[src/rtl/rr_operand_stage_if.sv]
// Decode/register-file/forwarding/execute bundle for the register-read stage.
// The stage connects through the slave modport; the driving environment uses master.
interface rr_operand_stage_if #(
  parameter int unsigned DW = 16,
  parameter int unsigned AW = 3
);
  logic          valid_in;
  logic [AW-1:0] rs_a;
  logic [AW-1:0] rs_b;
  logic          use_a;
  logic          use_b;
  logic [AW-1:0] rd_in;
  logic          wr_in;
  logic          ld_in;
  logic [3:0]    op_in;
  logic [DW-1:0] imm_in;
  logic [DW-1:0] pc_in;
  logic [AW-1:0] A1;
  logic [AW-1:0] A2;
  logic [DW-1:0] d_out1;
  logic [DW-1:0] d_out2;
  logic [AW-1:0] ex_rd;
  logic          ex_wr;
  logic          ex_ld;
  logic [DW-1:0] ex_res;
  logic [AW-1:0] mem_rd;
  logic          mem_wr;
  logic [DW-1:0] mem_res;
  logic [AW-1:0] wb_rd;
  logic          wb_wr;
  logic [DW-1:0] wb_data;
  logic          ex_stall;
  logic          flush;
  logic          stall_out;
  logic          valid_out;
  logic [DW-1:0] opa_out;
  logic [DW-1:0] opb_out;
  logic [AW-1:0] rd_out;
  logic          wr_out;
  logic          ld_out;
  logic [3:0]    op_out;
  logic [DW-1:0] imm_out;
  logic [DW-1:0] pc_out;

  modport slave (
    input  valid_in, rs_a, rs_b, use_a, use_b, rd_in, wr_in, ld_in, op_in, imm_in, pc_in,
    input  d_out1, d_out2,
    input  ex_rd, ex_wr, ex_ld, ex_res, mem_rd, mem_wr, mem_res, wb_rd, wb_wr, wb_data,
    input  ex_stall, flush,
    output A1, A2, stall_out, valid_out, opa_out, opb_out,
    output rd_out, wr_out, ld_out, op_out, imm_out, pc_out
  );

  modport master (
    output valid_in, rs_a, rs_b, use_a, use_b, rd_in, wr_in, ld_in, op_in, imm_in, pc_in,
    output d_out1, d_out2,
    output ex_rd, ex_wr, ex_ld, ex_res, mem_rd, mem_wr, mem_res, wb_rd, wb_wr, wb_data,
    output ex_stall, flush,
    input  A1, A2, stall_out, valid_out, opa_out, opb_out,
    input  rd_out, wr_out, ld_out, op_out, imm_out, pc_out
  );
endinterface

[src/rtl/rr_operand_stage.sv]
// Register-read stage: operand forwarding, load-use interlock and the RR/EX register.
// Define RR_WB_FWD_EN to add the write-back forwarding tier.
module rr_operand_stage #(
  parameter int unsigned DW = 16,
  parameter int unsigned AW = 3
) (
  input  logic              clk,
  input  logic              rst,
  rr_operand_stage_if.slave bus
);
  localparam logic [AW-1:0] PC_REG = AW'(7);

  logic          valid_q, valid_d;
  logic [DW-1:0] opa_q, opa_d, opb_q, opb_d;
  logic [AW-1:0] rd_q, rd_d;
  logic          wr_q, wr_d, ld_q, ld_d;
  logic [3:0]    op_q, op_d;
  logic [DW-1:0] imm_q, imm_d, pc_q, pc_d;
  logic [DW-1:0] opa_c, opb_c;
  logic          load_use_c;

  assign bus.A1 = bus.rs_a;
  assign bus.A2 = bus.rs_b;

`ifndef RR_WB_FWD_EN
  logic wb_unused;
  assign wb_unused = ^{bus.wb_rd, bus.wb_wr, bus.wb_data};
`endif

  // Operand A: PC, then EX (non-load), MEM, optionally WB, then register file
  always_comb begin
    opa_c = bus.d_out1;
    if (bus.rs_a == PC_REG)                                        opa_c = bus.pc_in;
    else if (bus.ex_wr && !bus.ex_ld && (bus.ex_rd == bus.rs_a))   opa_c = bus.ex_res;
    else if (bus.mem_wr && (bus.mem_rd == bus.rs_a))               opa_c = bus.mem_res;
`ifdef RR_WB_FWD_EN
    else if (bus.wb_wr && (bus.wb_rd == bus.rs_a))                 opa_c = bus.wb_data;
`endif
  end

  // Operand B: same priority chain
  always_comb begin
    opb_c = bus.d_out2;
    if (bus.rs_b == PC_REG)                                        opb_c = bus.pc_in;
    else if (bus.ex_wr && !bus.ex_ld && (bus.ex_rd == bus.rs_b))   opb_c = bus.ex_res;
    else if (bus.mem_wr && (bus.mem_rd == bus.rs_b))               opb_c = bus.mem_res;
`ifdef RR_WB_FWD_EN
    else if (bus.wb_wr && (bus.wb_rd == bus.rs_b))                 opb_c = bus.wb_data;
`endif
  end

  assign load_use_c = bus.valid_in & bus.ex_wr & bus.ex_ld &
                      ((bus.use_a & (bus.ex_rd == bus.rs_a) & (bus.rs_a != PC_REG)) |
                       (bus.use_b & (bus.ex_rd == bus.rs_b) & (bus.rs_b != PC_REG)));

  // Reset forces the decode-side stall low so decode is not held across reset
  assign bus.stall_out = ~rst & ~bus.flush & (bus.ex_stall | load_use_c);

  // Next-state: flush squashes, ex_stall holds, load-use bubbles, else capture
  always_comb begin
    valid_d = valid_q;
    opa_d   = opa_q;
    opb_d   = opb_q;
    rd_d    = rd_q;
    wr_d    = wr_q;
    ld_d    = ld_q;
    op_d    = op_q;
    imm_d   = imm_q;
    pc_d    = pc_q;
    if (bus.flush) begin
      valid_d = 1'b0;
    end else if (bus.ex_stall) begin
      valid_d = valid_q;
    end else if (load_use_c) begin
      valid_d = 1'b0;
    end else begin
      valid_d = bus.valid_in;
      opa_d   = opa_c;
      opb_d   = opb_c;
      rd_d    = bus.rd_in;
      wr_d    = bus.wr_in;
      ld_d    = bus.ld_in;
      op_d    = bus.op_in;
      imm_d   = bus.imm_in;
      pc_d    = bus.pc_in;
    end
  end

  always_ff @(posedge clk) begin
    if (rst) begin
      valid_q <= 1'b0;
      opa_q   <= '0;
      opb_q   <= '0;
      rd_q    <= '0;
      wr_q    <= 1'b0;
      ld_q    <= 1'b0;
      op_q    <= '0;
      imm_q   <= '0;
      pc_q    <= '0;
    end else begin
      valid_q <= valid_d;
      opa_q   <= opa_d;
      opb_q   <= opb_d;
      rd_q    <= rd_d;
      wr_q    <= wr_d;
      ld_q    <= ld_d;
      op_q    <= op_d;
      imm_q   <= imm_d;
      pc_q    <= pc_d;
    end
  end

  assign bus.valid_out = valid_q;
  assign bus.opa_out   = opa_q;
  assign bus.opb_out   = opb_q;
  assign bus.rd_out    = rd_q;
  assign bus.wr_out    = wr_q;
  assign bus.ld_out    = ld_q;
  assign bus.op_out    = op_q;
  assign bus.imm_out   = imm_q;
  assign bus.pc_out    = pc_q;
endmodule

[src/flat_wrapper.sv]
// flat-port wrapper written by rule: the top's interface ports become plain ports
module rr_operand_stage_flat 
#(
  parameter int unsigned DW = 16,
  parameter int unsigned AW = 3
)
  (clk, rst, bus_valid_in, bus_rs_a, bus_rs_b, bus_use_a, bus_use_b, bus_rd_in, bus_wr_in, bus_ld_in, bus_op_in, bus_imm_in, bus_pc_in, bus_d_out1, bus_d_out2, bus_ex_rd, bus_ex_wr, bus_ex_ld, bus_ex_res, bus_mem_rd, bus_mem_wr, bus_mem_res, bus_wb_rd, bus_wb_wr, bus_wb_data, bus_ex_stall, bus_flush, bus_A1, bus_A2, bus_stall_out, bus_valid_out, bus_opa_out, bus_opb_out, bus_rd_out, bus_wr_out, bus_ld_out, bus_op_out, bus_imm_out, bus_pc_out);
  rr_operand_stage_if #(.DW(DW), .AW(AW)) bus_i ();
  input  logic clk;
  input  logic rst;
  input wire logic [$bits(bus_i.valid_in)-1:0] bus_valid_in;
  input wire logic [$bits(bus_i.rs_a)-1:0] bus_rs_a;
  input wire logic [$bits(bus_i.rs_b)-1:0] bus_rs_b;
  input wire logic [$bits(bus_i.use_a)-1:0] bus_use_a;
  input wire logic [$bits(bus_i.use_b)-1:0] bus_use_b;
  input wire logic [$bits(bus_i.rd_in)-1:0] bus_rd_in;
  input wire logic [$bits(bus_i.wr_in)-1:0] bus_wr_in;
  input wire logic [$bits(bus_i.ld_in)-1:0] bus_ld_in;
  input wire logic [$bits(bus_i.op_in)-1:0] bus_op_in;
  input wire logic [$bits(bus_i.imm_in)-1:0] bus_imm_in;
  input wire logic [$bits(bus_i.pc_in)-1:0] bus_pc_in;
  input wire logic [$bits(bus_i.d_out1)-1:0] bus_d_out1;
  input wire logic [$bits(bus_i.d_out2)-1:0] bus_d_out2;
  input wire logic [$bits(bus_i.ex_rd)-1:0] bus_ex_rd;
  input wire logic [$bits(bus_i.ex_wr)-1:0] bus_ex_wr;
  input wire logic [$bits(bus_i.ex_ld)-1:0] bus_ex_ld;
  input wire logic [$bits(bus_i.ex_res)-1:0] bus_ex_res;
  input wire logic [$bits(bus_i.mem_rd)-1:0] bus_mem_rd;
  input wire logic [$bits(bus_i.mem_wr)-1:0] bus_mem_wr;
  input wire logic [$bits(bus_i.mem_res)-1:0] bus_mem_res;
  input wire logic [$bits(bus_i.wb_rd)-1:0] bus_wb_rd;
  input wire logic [$bits(bus_i.wb_wr)-1:0] bus_wb_wr;
  input wire logic [$bits(bus_i.wb_data)-1:0] bus_wb_data;
  input wire logic [$bits(bus_i.ex_stall)-1:0] bus_ex_stall;
  input wire logic [$bits(bus_i.flush)-1:0] bus_flush;
  output wire logic [$bits(bus_i.A1)-1:0] bus_A1;
  output wire logic [$bits(bus_i.A2)-1:0] bus_A2;
  output wire logic [$bits(bus_i.stall_out)-1:0] bus_stall_out;
  output wire logic [$bits(bus_i.valid_out)-1:0] bus_valid_out;
  output wire logic [$bits(bus_i.opa_out)-1:0] bus_opa_out;
  output wire logic [$bits(bus_i.opb_out)-1:0] bus_opb_out;
  output wire logic [$bits(bus_i.rd_out)-1:0] bus_rd_out;
  output wire logic [$bits(bus_i.wr_out)-1:0] bus_wr_out;
  output wire logic [$bits(bus_i.ld_out)-1:0] bus_ld_out;
  output wire logic [$bits(bus_i.op_out)-1:0] bus_op_out;
  output wire logic [$bits(bus_i.imm_out)-1:0] bus_imm_out;
  output wire logic [$bits(bus_i.pc_out)-1:0] bus_pc_out;
  assign bus_i.valid_in = bus_valid_in;
  assign bus_i.rs_a = bus_rs_a;
  assign bus_i.rs_b = bus_rs_b;
  assign bus_i.use_a = bus_use_a;
  assign bus_i.use_b = bus_use_b;
  assign bus_i.rd_in = bus_rd_in;
  assign bus_i.wr_in = bus_wr_in;
  assign bus_i.ld_in = bus_ld_in;
  assign bus_i.op_in = bus_op_in;
  assign bus_i.imm_in = bus_imm_in;
  assign bus_i.pc_in = bus_pc_in;
  assign bus_i.d_out1 = bus_d_out1;
  assign bus_i.d_out2 = bus_d_out2;
  assign bus_i.ex_rd = bus_ex_rd;
  assign bus_i.ex_wr = bus_ex_wr;
  assign bus_i.ex_ld = bus_ex_ld;
  assign bus_i.ex_res = bus_ex_res;
  assign bus_i.mem_rd = bus_mem_rd;
  assign bus_i.mem_wr = bus_mem_wr;
  assign bus_i.mem_res = bus_mem_res;
  assign bus_i.wb_rd = bus_wb_rd;
  assign bus_i.wb_wr = bus_wb_wr;
  assign bus_i.wb_data = bus_wb_data;
  assign bus_i.ex_stall = bus_ex_stall;
  assign bus_i.flush = bus_flush;
  assign bus_A1 = bus_i.A1;
  assign bus_A2 = bus_i.A2;
  assign bus_stall_out = bus_i.stall_out;
  assign bus_valid_out = bus_i.valid_out;
  assign bus_opa_out = bus_i.opa_out;
  assign bus_opb_out = bus_i.opb_out;
  assign bus_rd_out = bus_i.rd_out;
  assign bus_wr_out = bus_i.wr_out;
  assign bus_ld_out = bus_i.ld_out;
  assign bus_op_out = bus_i.op_out;
  assign bus_imm_out = bus_i.imm_out;
  assign bus_pc_out = bus_i.pc_out;
  rr_operand_stage #(.DW(DW), .AW(AW)) u_core (.clk(clk), .rst(rst), .bus(bus_i));
endmodule
[config.mk]
export PLATFORM = asap7
export DESIGN_NAME = rr_operand_stage_flat
export DESIGN_NICKNAME = d
export VERILOG_FILES = /design/src/rtl/rr_operand_stage_if.sv /design/src/rtl/rr_operand_stage.sv /design/src/flat_wrapper.sv
export SDC_FILE = /design/constraint.sdc
export NUM_CORES = 1
export LEC_CHECK = 0
export ABC_AREA = 1
export BUFFER_PORTS_ARGS = -buffer_cell BUFx2_ASAP7_75t_R
export CORE_MARGIN = 2
export CORE_UTILIZATION = 30
export CORNER = TC
export DETAILED_ROUTE_END_ITERATION = 8
export SYNTH_ARGS = -nofsm -noshare
export SYNTH_HDL_FRONTEND = slang
export SYNTH_SLANG_ARGS = --single-unit
[constraint.sdc]
# times in ps, capacitances in fF
create_clock -name clk -period 440 [get_ports clk]
set_input_delay 0 -clock clk [delete_from_list [all_inputs] [get_ports clk]]
set_output_delay 0 -clock clk [all_outputs]
set_load 2 [all_outputs]
==> results.sh, run 1 <==
export IMPL_post_synth_top_count_cell="INVx1_ASAP7_75t_R"
export IMPL_gate_family_responsible_for_the_most_delay_along_the_worst_path="buffers and inverters"
export IMPL_root_buffer_cell="BUFx4_ASAP7_75t_R"
export IMPL_synthArstFlopShare=0
export IMPL_postSynthCellCount=723
export IMPL_detail_route_antenna_nets=0
export IMPL_outcome="completed"
export IMPL_power_density_nw_per_um2=5010
export IMPL_worst_hold_path_type="in -> reg"
export IMPL_path_clk_slew_ps=23
export IMPL_maxCapViolations=0
export IMPL_vias=6946
export IMPL_max_slew_worst_pin_slew_ps=193
export IMPL_min_period_ps=270
export IMPL_yosys_top_cells_area="DFFHQNx1_ASAP7_75t_R, OAI21x1_ASAP7_75t_R, AOI21x1_ASAP7_75t_R, NOR2x1_ASAP7_75t_R, NAND2x1_ASAP7_75t_R"
export IMPL_setup_viol_count_final=0
export IMPL_finalHoldViolCount=0
export IMPL_clock_power_frac=0.245
export IMPL_global_route_wire_length_before_repair_um=3640
export IMPL_crit_path_end_kind="flip-flop"
export IMPL_globalplace_congestion=0.527
export IMPL_cp_data_required_time_ps=490
export IMPL_rsz_0062_raised_after_global_routing="false"
export IMPL_cts_sinks=74
export IMPL_worst_path_most_repeated_cell="BUFx2_ASAP7_75t_R"
export IMPL_detailedRoute_firstPassIterationCount=3
export IMPL_worst_skew_pair_late_latency_ps=63
export IMPL_finish_net_count=1234
export IMPL_layoutNonFillerInstCount=1210
export IMPL_place_detailed_instances=1015
export IMPL_floorplan_io_pins=228
export IMPL_synth_commonest_cells="INVx1_ASAP7_75t_R, OAI21x1_ASAP7_75t_R, NOR2x1_ASAP7_75t_R"
export IMPL_hpwl_um=1810
export IMPL_multi_input_area_sq_um=49.8
export IMPL_grt_total_usage=0.0666
export IMPL_floorplan_die_area_sq_um=424
export IMPL_top_area_cell_type_share_of_the_netlist_area=0.262
export IMPL_critical_path_max_fanout=18
export IMPL_yosys_warnings=1
export IMPL_worst_clock_skew_ps=0
export IMPL_ys_seq_elements=74
export IMPL_worst_slew_margin_rel=0.397
export IMPL_wl_per_cell_um=1.94
export IMPL_wirelength_um=2340
export IMPL_post_cts_setup_buffer_count=0
export IMPL_p_total_uw=563
export IMPL_drive_gt1_frac=0.432
export IMPL_wl_m3_um=993
export IMPL_clock_tree_buffer_depth=2
export IMPL_synth_fp_nets=870
export IMPL_switching_power_uw=192
export IMPL_vias_per_cell=5.74
export IMPL_synth_top_cell_by_area="DFFHQNx1_ASAP7_75t_R"
export IMPL_grt_pass1_vias=6662
export IMPL_synthesis_area_sq_um=82.5
export IMPL_initial_utilization=0.308
export IMPL_timing_critical_path_slowest_stage_cell="BUFx3_ASAP7_75t_R"
export IMPL_ir_drop_mv=2.46
export IMPL_setup_tns_final_ps=0
export IMPL_wirelength_m2_um=1000
export IMPL_rows=60
export IMPL_switching_share=0.341
export IMPL_htree_levels=3
export IMPL_die_height_um=20.6
export IMPL_worst_endpoint_arrival_ps=320
export IMPL_m4_wire_length_um=244
export IMPL_area_sequential_sq_um=21.6
export IMPL_die_w_um=20.6
export IMPL_worstSetupStartpointType="input port"
export IMPL_maxSlewViolCount=0
export IMPL_cts_tree="built"
export IMPL_syn_area_per_cell_sq_um=0.114
export IMPL_drt_first_iter_violations=102
export IMPL_r2r_setup_slack_ps=302
export IMPL_grt_overflow_total=0
export IMPL_seq_power_share=0.386
export IMPL_synth_cell_types=21
export IMPL_synth_seq_area_share=0.262
export IMPL_place_port_buffers=207
export IMPL_power_combinational_fraction=0.369
export IMPL_finalCoreUtilization=0.420
export IMPL_post_route_period_util=0.613
export IMPL_wp_buf_inv=4
export IMPL_drcViolationCount=0
export IMPL_layout_stage_area_growth_over_the_synthesis_result_pct=36.2
export IMPL_antenna_cells=0
export IMPL_critical_path_cell_chain="BUFx2 -> XOR2x2 -> NOR2x2 -> NAND3x1 -> AOI21x1 -> NOR3x2 -> BUFx3 -> NAND2x1 -> BUFx2 -> AOI21x1 -> BUFx2"
export IMPL_cellInternalPower_uw=371
export IMPL_slowest_delay_ps=59
export IMPL_power_leakage_nw=93.3
export IMPL_tritoncts_num_buffers=9
export IMPL_fmax_ghz=3.70
export IMPL_area_inside_the_core_boundary_sq_um=268
export IMPL_start_to_end_type_of_the_worst_setup_path="in -> reg"
export IMPL_synth_ff_type="DFFHQNx1_ASAP7_75t_R"
export IMPL_grt_start_max_net_pins=74
export IMPL_final_fill_count=1431
[sequential cells by signal, summed over array words and instances (netlist names)]
signal and cells:
u_core.bus.pc_out 16, u_core.bus.wr_out 1, u_core.bus.opa_out 16, u_core.bus.valid_out 1, u_core.bus.rd_out 3, u_core.bus.opb_out 16, u_core.bus.imm_out 16, u_core.bus.op_out 4
u_core.bus.ld_out 1
[layout by cell type (no fill, tap or decap), types with 8 or more instances in the layout]
cell	count
BUFx3_ASAP7_75t_R	12
AOI21x1_ASAP7_75t_R	83
XOR2x2_ASAP7_75t_R	8
AND2x2_ASAP7_75t_R	33
INVx1_ASAP7_75t_R	133
NAND2x1_ASAP7_75t_R	73
NAND3x1_ASAP7_75t_R	34
DFFHQNx1_ASAP7_75t_R	74
AO21x1_ASAP7_75t_R	32
OAI21x1_ASAP7_75t_R	94
BUFx4_ASAP7_75t_R	9
NOR2x1_ASAP7_75t_R	93
BUFx2_ASAP7_75t_R	389
[per-layer routing]
metal | part of all wire | track usage
M2 | 0.43 | 0.157
M3 | 0.42 | 0.119
M4 | 0.10 | 0.0315
M5 | 0.043 | 0.0193
M6 | 0 | 0
M7 | 0 | 0
[repair_timing]
item,in CTS,in global routing
endpoints found under the hold margin,74,1
gates resized for setup,0,0
hold buffers,180,1
[cells by family after synthesis]
logic type,Yosys count,share of synthesized area
AO/OA/AOI/OAI,209,0.284
XOR/XNOR,12,0.0233
buffers and inverters,186,0.135
flip-flops,74,0.262
AND/OR/NAND/NOR,242,0.296
[power groups by stage]
stage	sequential [mW]	combinational, mW	clock [mW]
2_1_floorplan	0.225	0.134	0
3_3_place_gp	0.225	0.180	0
3_5_place_dp	0.225	0.181	0
4_1_cts	0.217	0.209	0.141
5_1_grt	0.218	0.220	0.147
6_report	0.217	0.207	0.138
[tightest hold or removal path, stage by stage]
cell and delay, ps:
BUFx2_ASAP7_75t_R 15, AO21x1_ASAP7_75t_R 18, AOI21x1_ASAP7_75t_R 13, OAI21x1_ASAP7_75t_R 11
AOI21x1_ASAP7_75t_R 12, NOR2x1_ASAP7_75t_R 9
[layout make-up]
type | instances | share of cell area
clock inverters | 3 | 0.00247
repair buffers | 403 | 0.265
well taps | 120 | 0.0311
inverters | 136 | 0.0535
clock buffers | 11 | 0.0127
flip-flops and latches | 74 | 0.192
multi-input cells | 463 | 0.443
[worst paths after layout]
kind,startpoint,end,cells after the start
setup reg to reg,u_core.bus.valid_out$_SDFFE_PP0N_,u_core.bus.valid_out$_SDFFE_PP0N_,5
setup / recovery,bus_rs_a[2],u_core.bus.pc_out[9]$_SDFFE_PP0P_,11
hold reg to reg,u_core.bus.imm_out[9]$_SDFFE_PP0P_,u_core.bus.imm_out[9]$_SDFFE_PP0P_,3
hold / removal,bus_d_out1[12],u_core.bus.opa_out[12]$_SDFFE_PP0P_,6
[per-stage QoR]
step / cell area, sq um / setup WS (ps) / hold slack [ps]
floorplan: 82.5 / 234 / 7.31
global placement: 97.5 / 136 / 26.3
detailed placement: 97.5 / 133 / 27.1
CTS: 112 / 173 / 0.0791
global route: 112 / 156 / 1.19
finish: 112 / 170 / 0.494
Power figures use the tool's default switching activity.
==> run 2: changes to the inputs <==
- ABC_AREA: 1 -> 0
- clock period: 440 -> 250 ps (I/O delays scaled with it)
==> run 2 against run 1 <==
Clock power increased by 93%; flip-flop and latch count unchanged; register-to-register slack got worse by 210 ps; final cell count decreased by 22%; setup slack got worse by 130 ps; area after synthesis decreased by 23%; die area decreased by 19%; cell area decreased by 19%; clock-buffer cell count increased by 3; clock skew unchanged; first-iteration DRC count increased by 91%.
==> results.sh, run 2 <==
export IMPL_hpwl_um=1690
export IMPL_cts_tree="built"
export IMPL_globalplace_congestion=0.544
export IMPL_synth_cell_types=22
export IMPL_syn_area_per_cell_sq_um=0.123
export IMPL_maxSlewViolCount=0
export IMPL_floorplan_die_area_sq_um=343
export IMPL_yosys_area_share_simple=0.180
export IMPL_detail_route_antenna_nets=0
export IMPL_maxCapViolations=0
export IMPL_synth_top_cell_by_area="DFFHQNx1_ASAP7_75t_R"
export IMPL_antenna_cells=0
export IMPL_synthesis_area_sq_um=63.4
export IMPL_yosys_top_cells_area="DFFHQNx1_ASAP7_75t_R, OA211x2_ASAP7_75t_R, NAND2x1_ASAP7_75t_R, AO221x1_ASAP7_75t_R, INVx1_ASAP7_75t_R"
export IMPL_placement_stage_cell_area_sq_um=79.5
export IMPL_global_route_wire_length_before_repair_um=3240
export IMPL_max_slew_worst_pin_slew_ps=125
export IMPL_yosys_warnings=1
export IMPL_grt_total_usage=0.0731
export IMPL_final_fill_count=1119
export IMPL_power_leakage_nw=76.9
export IMPL_drt_first_iter_violations=195
export IMPL_tritoncts_num_buffers=9
export IMPL_power_density_nw_per_um2=10600
export IMPL_worstSetupStartpointType="input port"
export IMPL_post_route_period_util=0.848
export IMPL_critical_path_max_fanout=45
export IMPL_crit_path_end_kind="flip-flop"
export IMPL_floorplan_io_pins=228
export IMPL_worst_path_most_repeated_cell="BUFx2_ASAP7_75t_R"
export IMPL_outcome="completed"
export IMPL_area_sequential_sq_um=21.6
export IMPL_multi_input_area_sq_um=34.0
export IMPL_top_area_cell_type_share_of_the_netlist_area=0.341
export IMPL_rows=53
export IMPL_die_w_um=18.5
export IMPL_detailedRoute_firstPassIterationCount=5
export IMPL_rsz_0062_raised_after_global_routing="false"
export IMPL_worst_clock_skew_ps=0
export IMPL_critical_path_cell_chain="BUFx2 -> XNOR2x2 -> AND3x1 -> AO221x2 -> BUFx24 -> NAND2x1 -> OA211x2 -> BUFx2"
export IMPL_postSynthCellCount=514
export IMPL_synthArstFlopShare=0
export IMPL_vias=6194
export IMPL_most_common_layout_cells="BUFx2_ASAP7_75t_R, OA211x2_ASAP7_75t_R, INVx1_ASAP7_75t_R"
export IMPL_dominant_combinational_cell_family_by_area_after_synthesis="compound AO/OA/AOI/OAI gates"
export IMPL_worst_endpoint_arrival_ps=262
export IMPL_drcViolationCount=0
export IMPL_final_area_sq_um=90.6
export IMPL_ys_seq_elements=74
export IMPL_wl_per_cell_um=2.30
export IMPL_initial_utilization=0.306
export IMPL_grt_start_max_net_pins=46
export IMPL_layout_commonest_cell="BUFx2_ASAP7_75t_R"
export IMPL_area_inside_the_core_boundary_sq_um=207
export IMPL_place_detailed_instances=799
export IMPL_post_synth_top_count_cell="OA211x2_ASAP7_75t_R"
export IMPL_drive_gt1_frac=0.601
export IMPL_setup_viol_count_final=0
export IMPL_path_clk_slew_ps=22
export IMPL_post_cts_setup_buffer_count=0
export IMPL_wirelength_um=2170
export IMPL_finish_net_count=977
export IMPL_synth_fp_nets=661
export IMPL_cp_data_required_time_ps=300
export IMPL_setup_tns_final_ps=0
export IMPL_grt_overflow_total=0
export IMPL_synth_compound_area_frac=0.322
export IMPL_worst_slew_margin_rel=0.608
export IMPL_vias_per_cell=6.58
export IMPL_post_synth_xor_area_fraction=0.0354
export IMPL_ir_drop_mv=4.47
export IMPL_synth_ff_type="DFFHQNx1_ASAP7_75t_R"
export IMPL_finalCoreUtilization=0.438
export IMPL_clock_tree_buffer_depth=2
export IMPL_die_height_um=18.5
export IMPL_layout_stage_area_growth_over_the_synthesis_result_pct=43.1
export IMPL_htree_levels=3
export IMPL_min_period_ps=212
export IMPL_layoutNonFillerInstCount=941
export IMPL_start_to_end_type_of_the_worst_setup_path="in -> reg"
export IMPL_yosys_area_share_adder=0
export IMPL_slowest_delay_ps=56
export IMPL_fmax_ghz=4.71
export IMPL_worst_hold_path_type="in -> reg"
export IMPL_cts_sinks=74
export IMPL_worst_skew_pair_late_latency_ps=62
export IMPL_finalHoldViolCount=0
export IMPL_root_buffer_cell="BUFx4_ASAP7_75t_R"
export IMPL_synth_commonest_cells="OA211x2_ASAP7_75t_R, INVx1_ASAP7_75t_R, NAND2x1_ASAP7_75t_R"
export IMPL_synth_seq_area_share=0.341
export IMPL_place_port_buffers=207
export IMPL_grt_pass1_vias=5903
export IMPL_timing_critical_path_slowest_stage_cell="AO221x2_ASAP7_75t_R"
-- run 2: layout make-up --
class,count,area share
sequential,74,0.238
multi-input combinational,315,0.375
tap,106,0.0341
timing repair buffer,351,0.292
inverter,79,0.0383
clock inverter,2,0.00193
clock buffer,14,0.0201
-- run 2: per-stage QoR --
stage / power, mW / worst slack [ps] / hold slack (ps)
floorplan: 0.584 / 42.8 / 15.7
CTS: 0.964 / 48.4 / 0.572
global placement: 0.670 / -8.68 / 35.9
finish: 0.960 / 37.9 / 3.00
global route: 0.991 / 37.5 / 0.352
detailed placement: 0.673 / -10.6 / 35.9
-- run 2: path summary, 6_finish.rpt --
check	from	end	slack [ps]	cells after the start
max	bus_rs_b[1]	u_core.bus.op_out[2]$_SDFFE_PP0P_	38	8
min	bus_rd_in[1]	u_core.bus.rd_out[1]$_SDFFE_PP0P_	3	4
max reg2reg	u_core.bus.valid_out$_SDFFE_PP0N_	u_core.bus.valid_out$_SDFFE_PP0N_	93	5
min reg2reg	u_core.bus.opb_out[4]$_SDFFE_PP0P_	u_core.bus.opb_out[4]$_SDFFE_PP0P_	83	2
-- run 2: what timing repair did --
action / 4_1_cts / 5_1_grt
endpoints found under the hold margin: 74 / 2
resized for setup: 0 / 0
hold buffers: 124 / 2
-- run 2: power breakdown --
group	switching [mW]	internal [mW]	leakage, nW	total, mW
clock	0.126	0.140	2.58	0.267
combinational	0.130	0.168	57.7	0.297
sequential	0.0177	0.379	16.7	0.396
total	0.274	0.686	76.9	0.960
-- run 2: per-layer routing --
metal  GRT usage  wire length (um)  vias to the layer above
M1             -                 -                     2449
M2         0.159               842                     3159
M3         0.132               906                      475
M4        0.0430               290                      109
M5        0.0260               126                        2
M6             0                 0                        0
M7             0                 0                        -
-- run 2: cells by family after synthesis --
family                 after synthesis
XOR/XNOR                            14
AO/OA/AOI/OAI                      174
AND/OR/NAND/NOR                    127
buffers and inverters              125
flip-flops                          74
-- run 2: critical path: cells and delay by family --
| kind | cells | cell delay, ps |
|---|---|---|
| AOI/OAI and AO/OA | 2 | 84 |
| buffers and inverters | 3 | 83 |
| and+or+nand+nor | 2 | 41 |
| xor gates and xnor gates | 1 | 40 |
==> run 3: changes to the inputs <==
- clock period: 250 -> 203 ps (I/O delays scaled with it)
==> run 3 against run 2 <==
The flow now finishes with violations (negative setup slack); via count about the same; sequential share of layout area shrank 0.47 points; first-iteration DRC count rose by 8.7%; sequential power is 23% higher; combinational power rose by 27%; total power up 20%; worst hold slack better by 0.73 ps; routed wire length did not move; clock-buffer cell count unchanged; largest cell class unchanged.
==> results.sh, run 3 (synthesis results as in run 2) <==
export IMPL_htree_levels=3
export IMPL_post_route_period_util=1.06
export IMPL_root_buffer_cell="BUFx4_ASAP7_75t_R"
export IMPL_worst_hold_path_type="in -> reg"
export IMPL_worst_clock_skew_ps=0
export IMPL_post_layout_worst_setup_margin_ps=-12.2
export IMPL_die_w_um=18.5
export IMPL_maxCapViolations=0
export IMPL_vias=6196
export IMPL_max_slew_worst_pin_slew_ps=105
export IMPL_grt_overflow_total=0
export IMPL_fmax_ghz=4.65
export IMPL_slowest_delay_ps=41
export IMPL_layout_stage_area_growth_over_the_synthesis_result_pct=46.0
export IMPL_layout_commonest_cell="BUFx2_ASAP7_75t_R"
export IMPL_timing_critical_path_slowest_stage_cell="AO221x2_ASAP7_75t_R"
export IMPL_grt_start_max_net_pins=53
export IMPL_global_route_wire_length_before_repair_um=3230
export IMPL_maxSlewViolCount=0
export IMPL_tritoncts_num_buffers=9
export IMPL_worstSetupStartpointType="input port"
export IMPL_rows=53
export IMPL_drive_gt1_frac=0.610
export IMPL_wl_m3_um=931
export IMPL_path_clk_slew_ps=21
export IMPL_reg2regPathDepth=4
export IMPL_switching_power_uw=328
export IMPL_worst_endpoint_arrival_ps=265
export IMPL_die_height_um=18.5
export IMPL_worst_skew_pair_late_latency_ps=62
export IMPL_p_total_mw=1.15
export IMPL_floorplan_die_area_sq_um=343
export IMPL_grt_total_usage=0.0724
export IMPL_switching_share=0.285
export IMPL_globalplace_congestion=0.560
export IMPL_min_path_cells=3
export IMPL_m4_wire_length_um=269
export IMPL_wirelength_m2_um=848
export IMPL_cts_tree="built"
export IMPL_seq_power_share=0.424
export IMPL_outcome="finished with violations"
export IMPL_initial_utilization=0.306
export IMPL_critical_path_max_fanout=52
export IMPL_grt_pass1_vias=5982
export IMPL_post_cts_setup_buffer_count=0
export IMPL_floorplan_io_pins=228
export IMPL_cts_sinks=74
export IMPL_critical_path_cell_chain="BUFx2 -> XNOR2x2 -> AND3x1 -> AO221x2 -> BUFx10 -> NAND2x1 -> OA211x2 -> BUFx2"
export IMPL_place_port_buffers=207
export IMPL_final_fill_count=1051
export IMPL_finalCoreUtilization=0.446
export IMPL_cellInternalPower_uw=824
export IMPL_drcViolationCount=0
export IMPL_drt_first_iter_violations=212
export IMPL_placement_stage_cell_area_sq_um=81.4
export IMPL_power_density_nw_per_um2=12500
export IMPL_area_inside_the_core_boundary_sq_um=207
export IMPL_worst_hold_margin_ps=3.73
export IMPL_most_common_layout_cells="BUFx2_ASAP7_75t_R, OA211x2_ASAP7_75t_R, INVx1_ASAP7_75t_R"
export IMPL_clock_tree_buffer_depth=2
export IMPL_ir_drop_mv=3.31
export IMPL_vias_per_cell=6.46
export IMPL_clock_power_frac=0.248
export IMPL_min_period_ps=215
export IMPL_finalHoldViolCount=0
export IMPL_crit_path_end_kind="flip-flop"
export IMPL_violations="negative setup slack"
export IMPL_start_to_end_type_of_the_worst_setup_path="in -> reg"
export IMPL_finish_net_count=996
export IMPL_worst_path_most_repeated_cell="BUFx2_ASAP7_75t_R"
export IMPL_rsz_0062_raised_after_global_routing="true"
export IMPL_power_leakage_nw=80.0
export IMPL_detail_route_antenna_nets=0
export IMPL_cp_data_required_time_ps=253
export IMPL_setup_viol_count_final=7
export IMPL_antenna_cells=0
export IMPL_final_area_sq_um=92.5
export IMPL_worst_slew_margin_rel=0.671
export IMPL_wl_per_cell_um=2.26
export IMPL_wirelength_um=2170
export IMPL_hpwl_um=1710
export IMPL_power_combinational_fraction=0.328
export IMPL_detailedRoute_firstPassIterationCount=4
run 3: cell types whose count changed in the layout (fill, tap and decap cells not counted), sizes merged:
cell	previous run	this run
BUF	365	384
INV	81	80
run 3: final cells by class:
type,count,area (sq um),area share
Sequential cell,74,21.6,0.233
Multi-Input combinational cell,315,34.0,0.368
Clock buffer,14,1.59,0.0172
Clock inverter,1,0.0729,0.000788
Inverter,79,3.47,0.0375
Tap cell,106,3.09,0.0334
Timing Repair Buffer,370,28.6,0.310
run 3: per-stage QoR:
stage | cells | worst slack (ps) | TNS [ps]
after floorplan | 514 | -4.05 | -93.2
after global placement | 816 | -45.0 | -2878
after detailed placement | 816 | -50.0 | -3086
after CTS | 943 | 11.1 | 0
after global routing | 959 | -4.58 | -13.1
final | 959 | -12.2 | -42.2
run 3: timing repair:
action                     in CTS  in global routing
hold buffers                  112                 16
setup endpoints to repair       0                  5
hold endpoints to repair       74                 19
resized for setup               0                  1
run 3: path summary, 6_finish.rpt:
path / start / end / slack [ps]
max: bus_rs_b[1] / u_core.bus.imm_out[9]$_SDFFE_PP0P_ / -12
max reg2reg: u_core.bus.valid_out$_SDFFE_PP0N_ / u_core.bus.valid_out$_SDFFE_PP0N_ / 63
min: bus_ex_res[1] / u_core.bus.opb_out[1]$_SDFFE_PP0P_ / 4
min reg2reg: u_core.bus.imm_out[4]$_SDFFE_PP0P_ / u_core.bus.imm_out[4]$_SDFFE_PP0P_ / 83
run 3: power by group through the flow:
stage                     combinational, mW  clock [mW]  sequential (mW)
final                                 0.378       0.286            0.488
after CTS                             0.374       0.291            0.488
after detailed placement              0.335           0            0.505
after global placement                0.332           0            0.505
after global routing                  0.396       0.302            0.490
after floorplan                       0.218           0            0.503
run 3: metal layers:
metal  global-route usage  share of wire
M4                 0.0424           0.12
M7                      0              0
M2                  0.152           0.39
M6                      0              0
M5                 0.0249          0.053
M3                  0.136           0.43
run 3: critical path, delay by kind of cell:
kind / cells / cell delay (ps)
buffers and inverters: 3 / 75
and+or+nand+nor: 2 / 48
xor gates and xnor gates: 1 / 40
AOI/OAI and AO/OA: 2 / 71
